`config.mk`:
```
export PLATFORM = ihp-sg13g2
export DESIGN_NAME = fpadd_sequencer
export DESIGN_NICKNAME = d
export VERILOG_FILES = /design/src/rtl/fpadd_sequencer.sv
export SDC_FILE = /design/constraint.sdc
export NUM_CORES = 1
export LEC_CHECK = 0
export ABC_AREA = 0
export BUFFER_PORTS_ARGS = -buffer_cell sg13g2_buf_1
export CAP_MARGIN = 20
export CELL_PAD_IN_SITES_DETAIL_PLACEMENT = 2
export CELL_PAD_IN_SITES_GLOBAL_PLACEMENT = 2
export CORE_ASPECT_RATIO = 0.75
export CORE_MARGIN = 17
export CORE_UTILIZATION = 31
export DETAILED_ROUTE_END_ITERATION = 8
export PLACE_DENSITY = 0.9
export SYNTH_ARGS = -nofsm -noshare
export SYNTH_HDL_FRONTEND = slang
export SYNTH_SLANG_ARGS = --single-unit
```
`constraint.sdc`:
```
create_clock -name clk -period 1.5 [get_ports clk]
set_clock_uncertainty 0.2 [all_clocks]
set_input_delay 0.15 -clock clk [delete_from_list [all_inputs] [get_ports clk]]
set_output_delay 0.15 -clock clk [all_outputs]
set_load 0.005 [all_outputs]
```
`src/rtl/fpadd_sequencer.sv`:
```
// Round-robin sequencer for the shared FP adder: arbitrates two requesters, steps the
// datapath through LOAD/ALIGN/ADD/NORM/ROUND and returns a held, tagged response.
module fpadd_sequencer #(
    parameter int unsigned NORM_TIMEOUT = 32,
    parameter logic [31:0] QNAN         = 32'h7FC00000
) (
    input  logic        clk,
    input  logic        reset,
    input  logic [1:0]  req_valid,
    output logic [1:0]  req_ready,
    input  logic [31:0] req_a0,
    input  logic [31:0] req_b0,
    input  logic [31:0] req_a1,
    input  logic [31:0] req_b1,
    output logic [31:0] dp_a,
    output logic [31:0] dp_b,
    output logic        dp_load,
    output logic        dp_align_en,
    output logic        dp_add_en,
    output logic        dp_norm_en,
    output logic        dp_round_en,
    input  logic        dp_norm_done,
    input  logic [31:0] dp_result,
    output logic        rsp_valid,
    input  logic        rsp_ready,
    output logic        rsp_id,
    output logic [31:0] rsp_data,
    output logic        rsp_err
);

    localparam int unsigned DW = 32;
    localparam int unsigned CW = $clog2(NORM_TIMEOUT + 1);
    localparam logic [CW-1:0] CNT_LAST = CW'(NORM_TIMEOUT - 1);

    typedef enum logic [2:0] {
        S_IDLE, S_LOAD, S_ALIGN, S_ADD, S_NORM, S_ROUND, S_RESP
    } state_t;

    state_t        state_q, state_d;
    logic          last_grant_q, last_grant_d;
    logic          id_q, id_d;
    logic [DW-1:0] a_q, a_d;
    logic [DW-1:0] b_q, b_d;
    logic [CW-1:0] cnt_q, cnt_d;
    logic [DW-1:0] data_q, data_d;
    logic          err_q, err_d;
    logic          load_q, align_q, add_q, norm_q, round_q, valid_q;
    logic          grant;

    // Special-operand classification on the loaded operands
    logic          exp_a_max, exp_b_max, nan_a, nan_b, inf_a, inf_b, special;
    logic [DW-1:0] bypass_data;

    assign exp_a_max = (a_q[30:23] == 8'hFF);
    assign exp_b_max = (b_q[30:23] == 8'hFF);
    assign nan_a     = exp_a_max && (a_q[22:0] != 23'd0);
    assign nan_b     = exp_b_max && (b_q[22:0] != 23'd0);
    assign inf_a     = exp_a_max && (a_q[22:0] == 23'd0);
    assign inf_b     = exp_b_max && (b_q[22:0] == 23'd0);
    assign special   = exp_a_max || exp_b_max;

    always_comb begin
        if (nan_a || nan_b) begin
            bypass_data = QNAN;
        end else if (inf_a && inf_b && (a_q[31] != b_q[31])) begin
            bypass_data = QNAN;
        end else if (inf_a) begin
            bypass_data = a_q;
        end else begin
            bypass_data = b_q;
        end
    end

    always_comb begin
        state_d      = state_q;
        last_grant_d = last_grant_q;
        id_d         = id_q;
        a_d          = a_q;
        b_d          = b_q;
        cnt_d        = cnt_q;
        data_d       = data_q;
        err_d        = err_q;
        grant        = 1'b0;
        req_ready    = 2'b00;
        case (state_q)
            S_IDLE: begin
                if (!reset && (req_valid != 2'b00)) begin
                    grant            = (&req_valid) ? ~last_grant_q : ~req_valid[0];
                    req_ready[grant] = 1'b1;
                    last_grant_d     = grant;
                    id_d             = grant;
                    a_d              = grant ? req_a1 : req_a0;
                    b_d              = grant ? req_b1 : req_b0;
                    state_d          = S_LOAD;
                end
            end
            S_LOAD: begin
                if (special) begin
                    data_d  = bypass_data;
                    err_d   = 1'b0;
                    state_d = S_RESP;
                end else begin
                    state_d = S_ALIGN;
                end
            end
            S_ALIGN: state_d = S_ADD;
            S_ADD: begin
                cnt_d   = '0;
                state_d = S_NORM;
            end
            S_NORM: begin
                // done takes priority over the final allowed cycle
                cnt_d = cnt_q + CW'(1);
                if (dp_norm_done) begin
                    state_d = S_ROUND;
                end else if (cnt_q == CNT_LAST) begin
                    data_d  = QNAN;
                    err_d   = 1'b1;
                    state_d = S_RESP;
                end
            end
            S_ROUND: begin
                data_d  = dp_result;
                err_d   = 1'b0;
                state_d = S_RESP;
            end
            S_RESP: begin
                if (rsp_ready) begin
                    state_d = S_IDLE;
                end
            end
            default: state_d = S_IDLE;
        endcase
    end

    always_ff @(posedge clk) begin
        if (reset) begin
            state_q      <= S_IDLE;
            last_grant_q <= 1'b1;
            id_q         <= 1'b0;
            a_q          <= '0;
            b_q          <= '0;
            cnt_q        <= '0;
            data_q       <= '0;
            err_q        <= 1'b0;
            load_q       <= 1'b0;
            align_q      <= 1'b0;
            add_q        <= 1'b0;
            norm_q       <= 1'b0;
            round_q      <= 1'b0;
            valid_q      <= 1'b0;
        end else begin
            state_q      <= state_d;
            last_grant_q <= last_grant_d;
            id_q         <= id_d;
            a_q          <= a_d;
            b_q          <= b_d;
            cnt_q        <= cnt_d;
            data_q       <= data_d;
            err_q        <= err_d;
            load_q       <= (state_d == S_LOAD);
            align_q      <= (state_d == S_ALIGN);
            add_q        <= (state_d == S_ADD);
            norm_q       <= (state_d == S_NORM);
            round_q      <= (state_d == S_ROUND);
            valid_q      <= (state_d == S_RESP);
        end
    end

    assign dp_a        = a_q;
    assign dp_b        = b_q;
    assign dp_load     = load_q;
    assign dp_align_en = align_q;
    assign dp_add_en   = add_q;
    assign dp_norm_en  = norm_q;
    assign dp_round_en = round_q;
    assign rsp_valid   = valid_q;
    assign rsp_id      = id_q;
    assign rsp_data    = data_q;
    assign rsp_err     = err_q;

endmodule

```
`ihp-sg13g2_excerpts/config.mk`:
```
# Some lines of ihp-sg13g2/config.mk
# The design's config.mk overrides what is set with ?=.
export DONT_USE_CELLS += \
sg13g2_lgcp_1 \
sg13g2_sighold \
sg13g2_slgcp_1 \
sg13g2_dfrbp_2
export IO_PLACER_V ?= Metal2
export IO_PLACER_H ?= Metal3
export MIN_ROUTING_LAYER    ?= Metal2
export MAX_ROUTING_LAYER    ?= Metal5
```
`ihp-sg13g2_excerpts/tech.lef`:
```
# Some lines of ihp-sg13g2/lef/sg13g2_tech.lef
LAYER Metal2
  TYPE ROUTING ;
  DIRECTION VERTICAL ;
  PITCH 0.48 ;
  WIDTH 0.20 ;
END Metal2
LAYER Metal3
  TYPE ROUTING ;
  DIRECTION HORIZONTAL ;
  PITCH 0.42 ;
  WIDTH 0.20 ;
END Metal3
LAYER Metal4
  TYPE ROUTING ;
  DIRECTION VERTICAL ;
  PITCH 0.48 ;
  WIDTH 0.20 ;
END Metal4
LAYER Metal5
  TYPE ROUTING ;
  DIRECTION HORIZONTAL ;
  PITCH 0.42 ;
  WIDTH 0.20 ;
END Metal5
# Some lines of ihp-sg13g2/lef/sg13g2_stdcell.lef
SITE CoreSite
  CLASS CORE ;
  SIZE 0.48 BY 3.78 ;
END CoreSite
```
`ihp-sg13g2_excerpts/setRC.tcl`:
```
# Some lines of ihp-sg13g2/setRC.tcl
# Resistance in kohm and capacitance in pF, per um of wire. Final timing uses extracted values instead.
set_layer_rc -layer Metal2 -resistance 2.53519E-03 -capacitance 1.69121E-04
set_layer_rc -layer Metal3 -resistance 1.54329E-03 -capacitance 1.82832E-04
set_layer_rc -layer Metal4 -resistance 6.31424E-04 -capacitance 1.66454E-04
set_layer_rc -layer Metal5 -resistance 6.84051E-04 -capacitance 8.57431E-05
set_wire_rc -signal -resistance 2.07259E-03 -capacitance 1.73072E-04
set_wire_rc -clock -resistance 2.48603E-03 -capacitance 1.44812E-04
```
`ihp-sg13g2_excerpts/cells.lib`:
```
/* An excerpt, not the whole library; the values are those that the flow read. Cells: for some kinds
   of gate, the type with the most instances after synthesis of the first run. It also covers part
   of the worst setup path after layout of the first run. Delay tables are given for some arcs of
   that path, cut to the rows and columns near its slews and loads. Where several tables fit an
   arc's edges, the slowest sets its delay; tables that set no delay on this path are left out. The
   other tables are samples, cut to their first index points. Everything else is left out. */
/* ihp-sg13g2/lib/sg13g2_stdcell_typ_1p20V_25C.lib */
library (sg13g2_stdcell_typ_1p20V_25C) {
  delay_model : table_lookup;
  capacitive_load_unit (1,pf);
  leakage_power_unit : "1pW";
  time_unit : "1ns";
  voltage_unit : "1V";
  input_threshold_pct_fall : 50;
  input_threshold_pct_rise : 50;
  nom_temperature : 25;
  nom_voltage : 1.2;
  output_threshold_pct_fall : 50;
  output_threshold_pct_rise : 50;
  slew_lower_threshold_pct_fall : 20;
  slew_lower_threshold_pct_rise : 20;
  slew_upper_threshold_pct_fall : 80;
  slew_upper_threshold_pct_rise : 80;
  operating_conditions (sg13g2_stdcell_typ_1p20V_25C) {
    process : 1;
    temperature : 25;
    voltage : 1.2;
  }
  power_lut_template (POWER_7x7ds1) {
    variable_1 : input_transition_time;
    variable_2 : total_output_net_capacitance;
  }
  lu_table_template (TIMING_DELAY_7x7ds1) {
    variable_1 : input_net_transition;
    variable_2 : total_output_net_capacitance;
  }
  power_lut_template (passive_POWER_7x1ds1) {
    variable_1 : input_transition_time;
  }
  cell (sg13g2_a21oi_2) {
    area : 14.5152;
    pin (Y) {
      direction : "output";
      function : "!((A1*A2)+B1)";
      timing () {
        related_pin : "A1";
        timing_sense : negative_unate;
        timing_type : combinational;
        cell_fall (TIMING_DELAY_7x7ds1) {
          index_1 ("0.0186, 0.0966, 0.174");
          index_2 ("0.001, 0.0468");
          values ( \
            "0.0360945, 0.133629", \
            "0.0637239, 0.17566", \
            "0.0806653, 0.212489" \
          );
        }
      }
    }
    pin (A1) {
      direction : "input";
      capacitance : 0.00581304;
      rise_capacitance : 0.00575811;
      fall_capacitance : 0.00586796;
    }
    pin (A2) {
      direction : "input";
      capacitance : 0.00608028;
      rise_capacitance : 0.00617136;
      fall_capacitance : 0.0059892;
    }
    pin (B1) {
      direction : "input";
      capacitance : 0.00564011;
      rise_capacitance : 0.00578165;
      fall_capacitance : 0.00549856;
    }
  }
  cell (sg13g2_a221oi_1) {
    area : 14.5152;
    pin (Y) {
      direction : "output";
      function : "!((A1*A2)+(B1*B2)+C1)";
      timing () {
        related_pin : "B2";
        timing_sense : negative_unate;
        timing_type : combinational;
        when : "(A1 * !A2 * B1 * !C1)";
        cell_rise (TIMING_DELAY_7x7ds1) {
          index_1 ("0.0186, 0.0966");
          index_2 ("0.001, 0.0234, 0.039");
          values ( \
            "0.107336, 0.3069, 0.444153", \
            "0.136267, 0.33759, 0.475176" \
          );
        }
      }
    }
    pin (A1) {
      direction : "input";
      capacitance : 0.00296655;
      rise_capacitance : 0.00294125;
      fall_capacitance : 0.00299185;
    }
    pin (A2) {
      direction : "input";
      capacitance : 0.00300247;
      rise_capacitance : 0.00305076;
      fall_capacitance : 0.00295419;
    }
    pin (B1) {
      direction : "input";
      capacitance : 0.00292453;
      rise_capacitance : 0.00291621;
      fall_capacitance : 0.00293285;
    }
    pin (B2) {
      direction : "input";
      capacitance : 0.00302059;
      rise_capacitance : 0.00308525;
      fall_capacitance : 0.00295594;
    }
    pin (C1) {
      direction : "input";
      capacitance : 0.0028559;
      rise_capacitance : 0.00293337;
      fall_capacitance : 0.00277843;
    }
  }
  cell (sg13g2_buf_8) {
    area : 23.5872;
    pin (X) {
      direction : "output";
      function : "A";
      timing () {
        related_pin : "A";
        timing_sense : positive_unate;
        timing_type : combinational;
        cell_rise (TIMING_DELAY_7x7ds1) {
          index_1 ("0.0186, 0.0966");
          index_2 ("0.001, 0.1872");
          values ( \
            "0.0558704, 0.128711", \
            "0.0936785, 0.167695" \
          );
        }
      }
    }
    pin (A) {
      direction : "input";
      capacitance : 0.00856578;
      rise_capacitance : 0.00870885;
      fall_capacitance : 0.00842272;
    }
  }
  cell (sg13g2_dfrbpq_1) {
    area : 48.9888;
    cell_leakage_power : 510.516;
    pin (Q) {
      direction : "output";
      function : "IQ";
    }
    pin (CLK) {
      direction : "input";
      capacitance : 0.00276968;
      rise_capacitance : 0.00296935;
      fall_capacitance : 0.00253673;
      internal_power () {
        rise_power (passive_POWER_7x1ds1) {
          index_1 ("0.0186, 0.0966");
          values ( \
            "0.0110468, 0.0106605" \
          );
        }
      }
    }
    pin (D) {
      direction : "input";
      capacitance : 0.00141962;
      rise_capacitance : 0.00140953;
      fall_capacitance : 0.00142972;
    }
    pin (RESET_B) {
      direction : "input";
      capacitance : 0.00508666;
      rise_capacitance : 0.00509659;
      fall_capacitance : 0.00507838;
    }
    ff (IQ,IQN) {
      clear : "RESET_B'";
      clocked_on : "CLK";
      next_state : "D";
    }
  }
  cell (sg13g2_dfrbpq_2) {
    area : 50.8032;
    pin (Q) {
      direction : "output";
      function : "IQ";
      timing () {
        related_pin : "CLK";
        timing_sense : non_unate;
        timing_type : rising_edge;
        cell_rise (TIMING_DELAY_7x7ds1) {
          index_1 ("0.0186, 0.0966, 0.174");
          index_2 ("0.001, 0.0468, 0.078");
          values ( \
            "0.167479, 0.239245, 0.282804", \
            "0.205028, 0.276785, 0.320311", \
            "0.230715, 0.302456, 0.345941" \
          );
        }
      }
    }
    pin (CLK) {
      direction : "input";
      capacitance : 0.00277906;
      rise_capacitance : 0.00297907;
      fall_capacitance : 0.00254571;
    }
    pin (D) {
      direction : "input";
      capacitance : 0.00142328;
      rise_capacitance : 0.00141333;
      fall_capacitance : 0.00143324;
    }
    pin (RESET_B) {
      direction : "input";
      capacitance : 0.00513072;
      rise_capacitance : 0.00514108;
      fall_capacitance : 0.00512209;
    }
    ff (IQ,IQN) {
      clear : "RESET_B'";
      clocked_on : "CLK";
      next_state : "D";
    }
  }
  cell (sg13g2_mux2_1) {
    area : 18.144;
    cell_leakage_power : 246.339;
    pin (X) {
      direction : "output";
      function : "(!S*A0)+(S*A1)";
      internal_power () {
        related_pin : "S";
        rise_power (POWER_7x7ds1) {
          index_1 ("0.0186, 0.0966");
          index_2 ("0.001, 0.0234, 0.039");
          values ( \
            "0.00907677, 0.00945737, 0.00948487", \
            "0.00898543, 0.00934673, 0.00940513" \
          );
        }
      }
    }
    pin (A0) {
      direction : "input";
      capacitance : 0.00278055;
      rise_capacitance : 0.00282301;
      fall_capacitance : 0.00273808;
    }
    pin (A1) {
      direction : "input";
      capacitance : 0.00288461;
      rise_capacitance : 0.0029269;
      fall_capacitance : 0.00284232;
    }
    pin (S) {
      direction : "input";
      capacitance : 0.00505031;
      rise_capacitance : 0.00509659;
      fall_capacitance : 0.00500403;
    }
  }
  cell (sg13g2_nor2_1) {
    area : 7.2576;
    cell_leakage_power : 82.9235;
    pin (Y) {
      direction : "output";
      function : "!(A+B)";
    }
    pin (A) {
      direction : "input";
      capacitance : 0.00304068;
      rise_capacitance : 0.00301218;
      fall_capacitance : 0.00306918;
    }
    pin (B) {
      direction : "input";
      capacitance : 0.00291906;
      rise_capacitance : 0.00299277;
      fall_capacitance : 0.00284534;
    }
  }
  cell (sg13g2_nor2b_2) {
    area : 12.7008;
    pin (Y) {
      direction : "output";
      function : "!(A+!B_N)";
      timing () {
        related_pin : "B_N";
        timing_sense : positive_unate;
        timing_type : combinational;
        cell_rise (TIMING_DELAY_7x7ds1) {
          index_1 ("0.0186, 0.0966");
          index_2 ("0.001, 0.0468");
          values ( \
            "0.0785573, 0.213982", \
            "0.116584, 0.252127" \
          );
        }
      }
    }
    pin (A) {
      direction : "input";
      capacitance : 0.00567165;
      rise_capacitance : 0.00582798;
      fall_capacitance : 0.00551533;
    }
    pin (B_N) {
      direction : "input";
      capacitance : 0.00268047;
      rise_capacitance : 0.00272502;
      fall_capacitance : 0.00263592;
    }
  }
  cell (sg13g2_o21ai_1) {
    area : 9.072;
    pin (Y) {
      direction : "output";
      function : "!((A1+A2)*B1)";
      timing () {
        related_pin : "A2";
        timing_sense : negative_unate;
        timing_type : combinational;
        cell_rise (TIMING_DELAY_7x7ds1) {
          index_1 ("0.0186, 0.0966, 0.174");
          index_2 ("0.001, 0.0234");
          values ( \
            "0.0584838, 0.216364", \
            "0.0878974, 0.251992", \
            "0.108542, 0.286795" \
          );
        }
        cell_fall (TIMING_DELAY_7x7ds1) {
          index_1 ("0.174, 0.3294");
          index_2 ("0.001, 0.0234");
          values ( \
            "0.0752713, 0.197652", \
            "0.0903018, 0.244209" \
          );
        }
      }
    }
    pin (A1) {
      direction : "input";
      capacitance : 0.00337155;
      rise_capacitance : 0.00346418;
      fall_capacitance : 0.00327892;
    }
    pin (A2) {
      direction : "input";
      capacitance : 0.0033406;
      rise_capacitance : 0.00352754;
      fall_capacitance : 0.00315366;
    }
    pin (B1) {
      direction : "input";
      capacitance : 0.00320963;
      rise_capacitance : 0.00329962;
      fall_capacitance : 0.00311964;
    }
  }
}
```
After elaboration in Yosys (flattened, before gate mapping)
Index checks and enable logic that the tools add are counted.

cells by class
  add/sub/neg operators = 1
  $lt $le $gt $ge = 2
  equal/unequal tests = 19
  mux-type cells = 25
  bitwise logic cells = 2
  reduce and logical (&&, ||, !) cells = 22

operators with widths
  kind                                                                    number
  32-bit 2-to-1 mux                                                       8
  32-bit case mux with 3 select lines                                     1
  23-bit zero test                                                        2
  23-bit nonzero test                                                     2
  3-bit case mux with 7 select lines                                      1
  3-bit equality test (second input constant)                             6
  8-bit equality test (second input constant)                             2
  3-bit 2-to-1 mux                                                        5
  3-bit by 2-bit equality test with 1-bit output (second input constant)  4
  6-bit case mux with 2 select lines                                      1
  1-bit logical AND                                                       8
  6-bit by 1-bit adder with 6-bit output (second input constant)          1
  3-bit by 1-bit equality test with 1-bit output (second input constant)  2
  6-bit by 5-bit equality test with 1-bit output (second input constant)  1
  2-bit != test (second input constant)                                   3
  1-bit 2-to-1 mux                                                        5
  2-bit 2-to-1 mux                                                        2
  2-bit AND reduction                                                     2
  4-bit AND reduction                                                     1
  2-bit nonzero test                                                      2
  3-bit zero test                                                         1
  1-bit case mux with 3 select lines                                      1
  3-bit nonzero test                                                      1
  1-bit logical OR                                                        2
  6 further kinds                                                         7

word-level totals
  register bits = 114
  output and inout bits = 106
  logic and storage cells = 85

Depth between registers and ports, before layout
Gate-level depths: netlist of the first run.

  depth in word-level cells = 8
  mapped depth = 10
  depth with buffers taken out = 6

Worst setup path after synthesis of the first run
OpenSTA, ideal clock, no wires.

  path kind = register to register
  start point = reg a_q[11] (netlist: dp_a[11])
  end point = reg data_q[31] (netlist: rsp_data[31])
  library setup time = 125 ps
  arrival = 1038 ps
  setup slack = 137 ps
  stages on the path, launching flop included = 7
  path buffers = 0
  period minus slack after synthesis = 1363 ps
  path through = dfrbpq_1 -> nor4_1 -> and4_1 -> and4_1 -> mux2_1 -> a221oi_1 -> nor3_2

on the way
  word-level cells in the longest chain between the ends = 8

RTL lines
  item                                   line  source
  start, declared                        42    logic [DW-1:0] a_q, a_d;
  start signal, assigned                 141   a_q <= '0;
  start signal, assigned                 156   a_q <= a_d;
  23-bit zero test                       58    assign inf_a = exp_a_max && (a_q[22:0] == 23'd0);
  1-bit logical AND                      58
  1-bit logical AND (2 in series)        65    end else if (inf_a && inf_b && (a_q[31] != b_q[31])) begin
  32-bit 2-to-1 mux                      65
  32-bit 2-to-1 mux *                    63    if (nan_a || nan_b) begin
  32-bit 2-to-1 mux *                    98    if (special) begin
  32-bit case mux with 3 select lines *  85    case (state_q)
  end signal, assigned                   159   data_q <= data_d;
  end, declared                          45    logic [DW-1:0] data_q, data_d;

Every way passes the cells marked *; elsewhere a longest branch is shown, timed or not. The select of a mux whose other input is x is not followed.
A chain may end at the register's enable or synchronous reset.

Worst setup path in the final report of the first run
  start point = reg state_q[2]
  end point = reg data_q[30] (netlist: rsp_data[30])

on the way
  word-level cells in the longest chain between the ends = 3

RTL lines
  item                                                                                   line  source
  start, declared                                                                        39    state_t state_q, state_d;
  start signal, assigned                                                                 153   state_q <= state_d;
  3-bit equality test or 3-bit by 1-bit equality test with 1-bit output (tied branches)  85
  2-bit != test (no source line) or 3-bit nonzero test (tied branches)                   n/a
  4-bit AND reduction (no source line)                                                   n/a

Several ways; a longest one is shown, not always the timed one.

Use of the excerpt's cells after synthesis of the first run
instances and area
  cell              number  area (um^2)
  nor2_1            160     1161.2
  dfrbpq_1          114     5584.7
  mux2_1            65      1179.4
  o21ai_1           12      108.9
  a221oi_1          10      145.2
  buf_8             6       141.5
  a21oi_2           1       14.5
  nor2b_2           1       12.7
  other types (25)  231     2122.0
  total             600     10470.0

Worst setup path after layout of the first run, arc by arc
With extracted wires. A load is pins plus wire; the timer also models wire resistance, so a delay can differ from the table's value at that load.

launch
  path kind = register to register
  clock arrival at the launching flip-flop = 0.3725 ns

arcs
  cell      timing arc  edges       input wire delay (ns)  slew at the input (ns)  load capacitance (pF)  cell delay (ns)  arrival at the output (ns)
  dfrbpq_2  CLK->Q      rise->rise  0.0000                 0.0276                  0.0273                 0.2125           0.5850
  buf_8     A->X        rise->rise  0.0008                 0.0667                  0.0408                 0.0946           0.6804
  nor2b_2   B_N->Y      rise->rise  0.0007                 0.0344                  0.0196                 0.1409           0.8220
  a21oi_2   A1->Y       rise->fall  0.0004                 0.0980                  0.0144                 0.0969           0.9193
  o21ai_1   A2->Y       fall->rise  0.0003                 0.0698                  0.0146                 0.1759           1.0955
  o21ai_1   A2->Y       rise->fall  0.0002                 0.1754                  0.0118                 0.1347           1.2304
  buf_4     A->X        fall->fall  0.0002                 0.0943                  0.0402                 0.1261           1.3568
  buf_16    A->X        fall->fall  0.0002                 0.0456                  0.1056                 0.0926           1.4495
  buf_16    A->X        fall->fall  0.0050                 0.0368                  0.0161                 0.0744           1.5290
  a221oi_1  B2->Y       fall->rise  0.0002                 0.0197                  0.0155                 0.2371           1.7663

end of the path
  arrival = 1.7667 ns
  data required time = 1.4877 ns
  setup slack = -0.2790 ns

==> tab_implementation.tex, run 1 <==
\begin{tabular}{lr}
\hline
Metric & Value \\
\hline
\multicolumn{2}{l}{\textbf{Outcome}} \\
\quad Run status & finished with violations \\
\quad Violated checks & fanout limit, setup timing \\
\multicolumn{2}{l}{\textbf{Clock tree}} \\
\quad Source-to-sink clock delay at the later pin of the worst-skew pair & 0.38 ns \\
\quad TritonCTS clock tree & done \\
\quad Root buffer selected by CTS & sg13g2\_buf\_8 \\
\quad Clock transition at the registers of the reported paths & 0.03 ns \\
\quad Number of CTS-inserted buffers & 49 \\
\quad Maximum buffer depth of the clock tree & 3 \\
\quad Clock sink total & 114 \\
\quad Number of levels in the clock H-tree & 5 \\
\multicolumn{2}{l}{\textbf{Logic synthesis}} \\
\quad Multiplexer share of the synthesized area & 11.3\% \\
\quad Cell area after synthesis & 0.0105 mm2 \\
\quad Dominant cells by area after synthesis & sg13g2\_dfrbpq\_1, sg13g2\_mux2\_1, sg13g2\_nor2\_1, sg13g2\_nor3\_1, sg13g2\_a22oi\_1 \\
\quad Post-synth top area share & 53.3\% \\
\quad XOR/XNOR share of the synthesized area & 0.139\% \\
\quad Biggest area consumer among synthesized cells & sg13g2\_dfrbpq\_1 \\
\quad Count of unique library cells instantiated by Yosys & 33 \\
\quad Share of the synthesized area in compound gates (AO/OA/AOI/OAI) & 6.40\% \\
\quad Post-Syn Area per Cell & 17.5 um2 \\
\quad Cells after Synth & 600 \\
\quad Synth warn & 1 \\
\quad Sequential-to-total area share from yosys stat & 53.3\% \\
\quad Synth Register Bits & 114 \\
\quad Largest family of logic cells by synthesized area & simple AND/OR/NAND/NOR gates \\
\quad Area fraction in and, or, nand and nor cells after synthesis & 23.0\% \\
\multicolumn{2}{l}{\textbf{Drt}} \\
\quad 1st-pass router iterations & 5 \\
\quad Total Metal3 wirelength after detailed routing & 20.8 mm \\
\quad ANT nets after route & 0 \\
\quad Total number of vias & 8063 \\
\quad Routed vias/inst & 6.22 \\
\quad Wire length on Metal2 & 33.8 mm \\
\quad Wire length reported by the detailed router & 58.5 mm \\
\quad Iter 0 DRT Violations & 835 \\
\quad DRC violations left & 0 \\
\quad Routed wl Metal4 & 3.92 mm \\
\quad DR WL/cell & 45.1 um \\
\multicolumn{2}{l}{\textbf{Final layout}} \\
\quad Share of post-route cells with drive strength above 1 & 15.1\% \\
\quad Final nets & 1451 \\
\quad Most common cell after layout, fill and taps aside & sg13g2\_buf\_1 \\
\quad Ant. Diodes & 0 \\
\quad Number of fill cells & 1949 \\
\quad Commonest cells after routing, fill and taps aside & sg13g2\_buf\_1, sg13g2\_dlygate4sd3\_1, sg13g2\_nor2\_1, sg13g2\_tiehi, sg13g2\_dfrbpq\_1 \\
\quad Relative area change from synthesis to final layout & 82.3\% \\
\multicolumn{2}{l}{\textbf{Setup path}} \\
\quad Capturing element type of the critical path & flip-flop \\
\quad Largest fanout on the critical path & 8 \\
\quad Kind of launch point of the worst setup path & flip-flop \\
\quad Start-to-end type of the worst setup path & flip-flop to flip-flop \\
\quad Data required time of the critical path & 1.49 ns \\
\quad Worst Reg-to-Reg Cells & 9 \\
\quad Worst Path Arrival & 1.77 ns \\
\multicolumn{2}{l}{\textbf{STA}} \\
\quad Min Hold Slack & 0.0552 ns \\
\quad Hold Vio Cnt, Final & 0 \\
\quad Post-route minimum period & 1.78 ns \\
\quad Final number of max-transition violations & 0 \\
\quad Relative max-transition margin & 88.1\% \\
\quad Unrepaired setup endpoints after global routing & true \\
\quad Final Cycle Share & 119\% \\
\quad Pins over their fanout limit & 1 \\
\quad Slew of the pin with the lowest slew margin & 0.299 ns \\
\quad Highest achievable clock rate & 562 MHz \\
\quad Final number of setup-violating endpoints & 93 \\
\quad Final worst-path setup slack & -0.279 ns \\
\multicolumn{2}{l}{\textbf{Floorplanning}} \\
\quad Tap cell count & 0 \\
\quad Height of the chip & 193 um \\
\quad Chip Width & 246 um \\
\quad Die Outline Area & 0.0476 mm2 \\
\quad Core Box Area & 0.0328 mm2 \\
\quad Row Count & 41 \\
\quad Starting Density & 31.9\% \\
\quad Ports & 272 \\
\multicolumn{2}{l}{\textbf{Pwr}} \\
\quad IR Drop Worst-Case VDD & 0.0155 V \\
\quad Pleak & 1010 nW \\
\quad Pwr per Cell Area & 585 mW/mm2 \\
\multicolumn{2}{l}{\textbf{GRT}} \\
\quad Overall fraction of global-route tracks in use & 13.7\% \\
\quad Largest net degree at the start of global routing & 17 \\
\quad Antenna violations before repair & 2 \\
\quad Number of global-route vias before repair & 7836 \\
\quad Residual overflow from global routing & 0 \\
\quad Wire length of the first global-routing pass & 70.6 mm \\
\multicolumn{2}{l}{\textbf{Place}} \\
\quad HPWL after DPL & 26.9 mm \\
\quad Pre-CTS WS & -0.0938 ns \\
\quad Count of buffers from port buffering & 271 \\
\quad Placer's final routability congestion estimate & 0.575 \\
\multicolumn{2}{l}{\textbf{Hold path}} \\
\quad Hold Path Class & primary input to flip-flop \\
\quad Number of instances on the worst hold path & 4 \\
\multicolumn{2}{l}{\textbf{Flow run}} \\
\quad Max capacitance violation total & 0 \\
\hline
\end{tabular}
==> report_power, final <==
group          total, mW  internal (mW)  switching (mW)
sequential          4.60           4.44           0.162
combinational       1.81          0.884           0.924
clock               4.76           3.19            1.57
==> logic make-up (layout without fill, tap and decap cells) <==
kind of cell           after synthesis  after routing
AO/OA/AOI/OAI                       62             62
buffers and inverters               70            654
multiplexers                        65             65
AND/OR/NAND/NOR                    287            287
other                                1            114
XOR/XNOR                             1              1
flip-flops                         114            114
==> path summary, 6_finish.rpt <==
| path | start | end | slack [ns] |
|---|---|---|---|
| worst min-delay path | rsp_ready | dp_norm_en$_SDFF_PP0_ | 0.06 |
| worst max-delay path | state_q[2]$_SDFF_PP0_ | rsp_data[30]$_SDFFE_PP0P_ | -0.28 |
| worst max register to register | state_q[2]$_SDFF_PP0_ | rsp_data[30]$_SDFFE_PP0P_ | -0.28 |
| worst min register to register | rsp_data[5]$_SDFFE_PP0P_ | rsp_data[5]$_SDFFE_PP0P_ | 0.12 |
==> metrics by stage <==
step / TNS [ns] / cells / utilization, % / cell area [um2] / power (mW)
after floorplan: 0 / 713 / - / 11300 / 5.11
after global placement: 0 / 1035 / 42.0 / 13800 / 5.62
after detailed placement: -1.71 / 1035 / 42.0 / 13800 / 5.66
after CTS: -0.0952 / 1279 / 55.7 / 18300 / 10.5
after global routing: -13.56 / 1297 / 58.2 / 19100 / 11.4
final: -8.17 / 1297 / 58.2 / 19100 / 11.2
==> synth_stat cells (all sizes together) <==
cell	count
nand3b	1
nor4	12
nand4	2
mux2	65
nor2	161
nor2b	5
or3	1
tiehi	1
nand2b	4
and3	1
o21ai	12
nand3	7
buf	47
nor3	70
a221oi	10
and4	9
a22oi	23
and2	8
inv	23
nand2	6
dfrbpq	114
xor2	1
a21oi	15
a21o	2
==> final cells by class <==
type,instances,area [um2],area share (%)
clock buffer,49,1500,7.88
sequential,114,5620,29.4
inverter,23,131,0.684
timing repair buffer,568,6290,33.0
tie,114,827,4.34
multi-input combinational,415,4640,24.3
clock inverter,14,76.2,0.399
==> critical path, stage by stage (launching register included) <==
cell and delay (ns):
sg13g2_dfrbpq_2 0.21, sg13g2_buf_8 0.09, sg13g2_nor2b_2 0.14, sg13g2_a21oi_2 0.10, sg13g2_o21ai_1 0.18, sg13g2_o21ai_1 0.13, sg13g2_buf_4 0.13, sg13g2_buf_16 0.09
sg13g2_buf_16 0.07, sg13g2_a221oi_1 0.24
==> state kept, by name, indices dropped and copies added (netlist names) <==
name / count
dp_b: 32
dp_round_en: 1
dp_load: 1
rsp_data: 32
state_q: 3
dp_add_en: 1
rsp_valid: 1
cnt_q: 6
rsp_id: 1
dp_align_en: 1
dp_norm_en: 1
last_grant_q: 1
rsp_err: 1
dp_a: 32
==> layer usage <==
layer / part of all wire (%) / vias up / global-route usage, %
Metal3: 36 / 385 / 17.2
Metal1: - / 3435 / -
Metal5: 0.056 / - / 0
Metal2: 58 / 4239 / 38.8
Metal4: 6.7 / 4 / 1.75
==> what timing repair did <==
| action | CTS | global route |
|---|---|---|
| hold buffers | 162 | 1 |
| resized for setup | 26 | 109 |
| setup endpoints to repair | 35 | 105 |
| setup buffers | 20 | 23 |
| pin swaps | 11 | 37 |
| hold endpoints to repair | 98 | 1 |
| gates cloned | 0 | 0 |
Power figures use the tool's default switching activity.
==> run 2, diff against run 1 <==
--- a/config.mk
+++ b/config.mk
@@ -7,14 +7,15 @@
 export LEC_CHECK = 0
 export ABC_AREA = 0
 export BUFFER_PORTS_ARGS = -buffer_cell sg13g2_buf_1
-export CAP_MARGIN = 20
+export CAP_MARGIN = 10
 export CELL_PAD_IN_SITES_DETAIL_PLACEMENT = 2
 export CELL_PAD_IN_SITES_GLOBAL_PLACEMENT = 2
 export CORE_ASPECT_RATIO = 0.75
-export CORE_MARGIN = 17
+export CORE_MARGIN = 20
 export CORE_UTILIZATION = 31
 export DETAILED_ROUTE_END_ITERATION = 8
 export PLACE_DENSITY = 0.9
+export RECOVER_POWER = 50
 export SYNTH_ARGS = -nofsm -noshare
 export SYNTH_HDL_FRONTEND = slang
 export SYNTH_SLANG_ARGS = --single-unit
==> run 2 against run 1 <==
Net effect:
- the run still ends with fanout limit, setup timing unresolved
- largest power group unchanged
- die area rose by 5.6%
- via count rose by 4.0%
- sequential share of layout area barely moved
- power rose by 0.16%
- worst hold slack got worse by 0.0023 ns
- count of clock-buffer cells in the layout did not move
- wire length rose by 4.6%
- clock power barely moved
- global-route usage rose by 0.10 points
- worst setup slack improved by 0.018 ns
- final cell count barely moved
- sequential power barely moved
==> tab_implementation.tex, run 2 (synthesis gave the netlist of run 1 again) <==
\begin{tabular}{lr}
\hline
Metric & Value \\
\hline
\multicolumn{2}{l}{\textbf{Outcome}} \\
\quad Run status & finished with violations \\
\quad Violated checks & fanout limit, setup timing \\
\multicolumn{2}{l}{\textbf{Setup path}} \\
\quad Register-to-Register Setup Slack & -0.26 ns (+0.02 ns) \\
\quad Start point of the critical path & state\_q[0]\$\_SDFF\_PP0\_ \\
\quad CP Capture Point & rsp\_data[22]\$\_SDFFE\_PP0P\_ \\
\quad Kind of cell adding the most delay to the critical path & simple AND/OR/NAND/NOR gates \\
\quad Origin of the critical flop-to-flop path & state\_q[0]\$\_SDFF\_PP0\_ \\
\quad Start-to-end type of the worst setup path & flip-flop to flip-flop \\
\quad Capturing element type of the critical path & flip-flop \\
\quad Worst Reg-to-Reg Cells & 10 (+1) \\
\quad Kind of launch point of the worst setup path & flip-flop \\
\quad Largest fanout on the critical path & 3 (-5) \\
\quad Worst Path Arrival & 1.78 ns (about the same) \\
\quad Worst stage delay on the critical path & 0.20 ns (-0.04 ns) \\
\quad Data required time of the critical path & 1.52 ns (+0.03 ns) \\
\quad Crit-path slowest cell & sg13g2\_dfrbpq\_2 \\
\quad Endpoint of the most critical register-to-register path & rsp\_data[22]\$\_SDFFE\_PP0P\_ \\
\quad Series of cell instances along the critical path & nor4\_2, nand2b\_1, buf\_2, o21ai\_1, o21ai\_1, buf\_2, buf\_1, buf\_2, or3\_1, o21ai\_1 \\
\quad Instance count on the critical path & 10 (+1) \\
\quad Buffering stage count on the worst path with inverters included & 4 (unchanged) \\
\multicolumn{2}{l}{\textbf{Pwr}} \\
\quad Sequential power share & 41.0\% (-0.2 points) \\
\quad Sw Ratio & 23.9\% (+0.11 points) \\
\quad Combinational group share of total power & 16.6\% (+0.4 points) \\
\quad Pleak & 1020 nW (+0.15\%) \\
\quad Pwr per Cell Area & 587 mW/mm2 (+0.32\%) \\
\quad Net Switching & 2.67 mW (+0.62\%) \\
\quad IR Drop Worst-Case VDD & 0.0191 V (+24\%) \\
\quad Share of total power in the clock network & 42.4\% (-0.2 points) \\
\quad Internal power of the cells & 8.51 mW (about the same) \\
\multicolumn{2}{l}{\textbf{Hold path}} \\
\quad Hold Path Class & primary input to flip-flop \\
\multicolumn{2}{l}{\textbf{Place}} \\
\quad Placer's final routability congestion estimate & 0.607 (+5.5\%) \\
\quad Total cell area at the placement stage & 0.0136 mm2 (-1.2\%) \\
\quad Count of buffers from port buffering & 271 (unchanged) \\
\quad HPWL after DPL & 28.1 mm (+4.6\%) \\
\multicolumn{2}{l}{\textbf{Floorplanning}} \\
\quad Die Outline Area & 0.0502 mm2 (+5.6\%) \\
\quad Row Count & 41 (unchanged) \\
\quad Ports & 272 (unchanged) \\
\quad Chip Width & 252 um (+2.4\%) \\
\quad Starting Density & 31.9\% (unchanged) \\
\quad Tap cell count & 0 (unchanged) \\
\quad Core Box Area & 0.0328 mm2 (unchanged) \\
\quad Height of the chip & 199 um (+3.1\%) \\
\multicolumn{2}{l}{\textbf{Final layout}} \\
\quad Number of fill cells & 1926 (-1.2\%) \\
\quad Most common cell after layout, fill and taps aside & sg13g2\_buf\_1 \\
\quad Fin area & 0.0191 mm2 (-0.15\%) \\
\quad Share of post-route cells with drive strength above 1 & 15.7\% (+0.56 points) \\
\quad Util after Layout & 58.1\% (-0.089 points) \\
\quad Final nets & 1449 (-0.14\%) \\
\quad Commonest cells after routing, fill and taps aside & sg13g2\_buf\_1, sg13g2\_dlygate4sd3\_1, sg13g2\_nor2\_1, sg13g2\_tiehi, sg13g2\_dfrbpq\_1 \\
\quad Relative area change from synthesis to final layout & 82.0\% \\
\multicolumn{2}{l}{\textbf{STA}} \\
\quad Relative max-transition margin & 89.7\% (+1.6 points) \\
\quad Post-route minimum period & 1.76 ns (-0.0179 ns) \\
\quad Hold Vio Cnt, Final & 0 (unchanged) \\
\quad Unrepaired setup endpoints after global routing & true \\
\quad Final number of setup-violating endpoints & 77 (-17\%) \\
\quad Final Cycle Share & 117\% (-1.2 points) \\
\quad Final number of max-transition violations & 0 (unchanged) \\
\quad Pins over their fanout limit & 1 (unchanged) \\
\quad Highest achievable clock rate & 568 MHz (+1.0\%) \\
\quad Min Hold Slack & 0.0529 ns (-0.00234 ns) \\
\quad Slew of the pin with the lowest slew margin & 0.259 ns (-0.0391 ns) \\
\quad Final worst-path setup slack & -0.261 ns (+0.0179 ns) \\
\multicolumn{2}{l}{\textbf{Clock tree}} \\
\quad Number of CTS-inserted buffers & 49 (unchanged) \\
\quad Number of levels in the clock H-tree & 5 (unchanged) \\
\quad Root buffer selected by CTS & sg13g2\_buf\_8 \\
\quad Clock sink total & 114 (unchanged) \\
\quad Clock transition at the registers of the reported paths & 0.03 ns (about the same) \\
\quad TritonCTS clock tree & done \\
\quad Maximum buffer depth of the clock tree & 3 (unchanged) \\
\quad Source-to-sink clock delay at the later pin of the worst-skew pair & 0.38 ns (about the same) \\
\multicolumn{2}{l}{\textbf{GRT}} \\
\quad Number of global-route vias before repair & 7963 (+1.6\%) \\
\quad Residual overflow from global routing & 0 (unchanged) \\
\quad Largest net degree at the start of global routing & 17 (unchanged) \\
\quad Wire length of the first global-routing pass & 74.7 mm (+5.8\%) \\
\quad Overall fraction of global-route tracks in use & 13.8\% (+0.10 points) \\
\quad Antenna violations before repair & 1 (-1) \\
\multicolumn{2}{l}{\textbf{Drt}} \\
\quad Wire length reported by the detailed router & 61.2 mm (+4.6\%) \\
\quad ANT nets after route & 0 (unchanged) \\
\quad DRC violations left & 0 (unchanged) \\
\quad Iter 0 DRT Violations & 814 (-2.5\%) \\
\quad Total number of vias & 8382 (+4.0\%) \\
\quad Routed vias/inst & 6.47 (+4.0\%) \\
\quad DR WL/cell & 47.2 um (+4.7\%) \\
\quad 1st-pass router iterations & 5 (unchanged) \\
\multicolumn{2}{l}{\textbf{Flow run}} \\
\quad Max capacitance violation total & 0 (unchanged) \\
\hline
\end{tabular}
[run 2: cell count changes in the layout (fill, tap and decap cells not counted), moves of 5 or more]
| cell | delta |
|---|---|
| sg13g2_nor2_1 | +6 |
| sg13g2_buf_2 | +9 |
| sg13g2_buf_4 | -5 |
| sg13g2_nor2_2 | -6 |
| sg13g2_nor4_1 | +6 |
| sg13g2_nor3_2 | +15 |
| sg13g2_nor3_1 | -15 |
| sg13g2_nor4_2 | -6 |
| sg13g2_buf_1 | -6 |
[run 2: per-layer routing]
metal   track usage (%)  routed length [um]  part of all wire (%)  vias up
Metal5                0                  21                 0.034        -
Metal4             1.08                5370                   8.8        4
Metal3             17.4               21600                    35      563
Metal2             39.6               34200                    56     4387
Metal1                -                   -                     -     3428
[run 2: power groups by stage]
stage	registers, mW	clock network, mW	logic, mW
global placement	4.56	0	1.02
finish	4.59	4.75	1.86
detailed placement	4.57	0	1.06
CTS	4.55	4.50	1.41
global route	4.60	4.90	1.96
floorplan	4.55	0	0.566
[run 2: stage by stage]
stage	total power [mW]	TNS (ns)	std cells	setup slack, ns
2_1_floorplan	5.11	0	713	0.137
3_3_place_gp	5.58	0	1028	0.0246
3_5_place_dp	5.63	-1.18	1028	-0.0884
4_1_cts	10.5	-0.245	1274	-0.0689
5_1_grt	11.5	-12.16	1296	-0.306
6_report	11.2	-6.81	1296	-0.261
[run 2: what timing repair did]
item                                    in CTS  in global routing
setup buffers                               25                 26
hold buffers                               162                  1
endpoints found under the setup margin      33                105
pin swaps                                   15                 39
gates resized for setup                     36                129
endpoints found under the hold margin      100                  1
[run 2: layout make-up]
type,instances,area (um2),area share (%)
repair buffers,566,6240,32.7
multi-input cells,415,4660,24.4
tie cells,114,827,4.34
diodes,1,5.44,0.0286
clock inverters,14,76.2,0.400
flip-flops and latches,114,5620,29.5
inverters,23,132,0.695
clock buffers,49,1500,7.89
[run 2: worst reg2reg max path, stage delays in order, from the launching register on]
cell and delay [ns]:
sg13g2_dfrbpq_2 0.20, sg13g2_nor4_2 0.16, sg13g2_nand2b_1 0.16, sg13g2_buf_2 0.12, sg13g2_o21ai_1 0.09, sg13g2_o21ai_1 0.10
sg13g2_buf_2 0.11, sg13g2_buf_1 0.08, sg13g2_buf_2 0.09, sg13g2_or3_1 0.14, sg13g2_o21ai_1 0.16
[run 2: worst min path at each step]
stage / startpoint / to / depth (start not counted)
floorplan: dp_norm_done / dp_round_en$_SDFF_PP0_ / 1
global placement: rsp_data[22]$_SDFFE_PP0P_ / rsp_data[22]$_SDFFE_PP0P_ / 2
detailed placement: rsp_err$_SDFFE_PP0P_ / rsp_err$_SDFFE_PP0P_ / 2
CTS: rsp_ready / dp_norm_en$_SDFF_PP0_ / 4
global route: rsp_ready / dp_norm_en$_SDFF_PP0_ / 4
finish: rsp_ready / dp_norm_en$_SDFF_PP0_ / 4
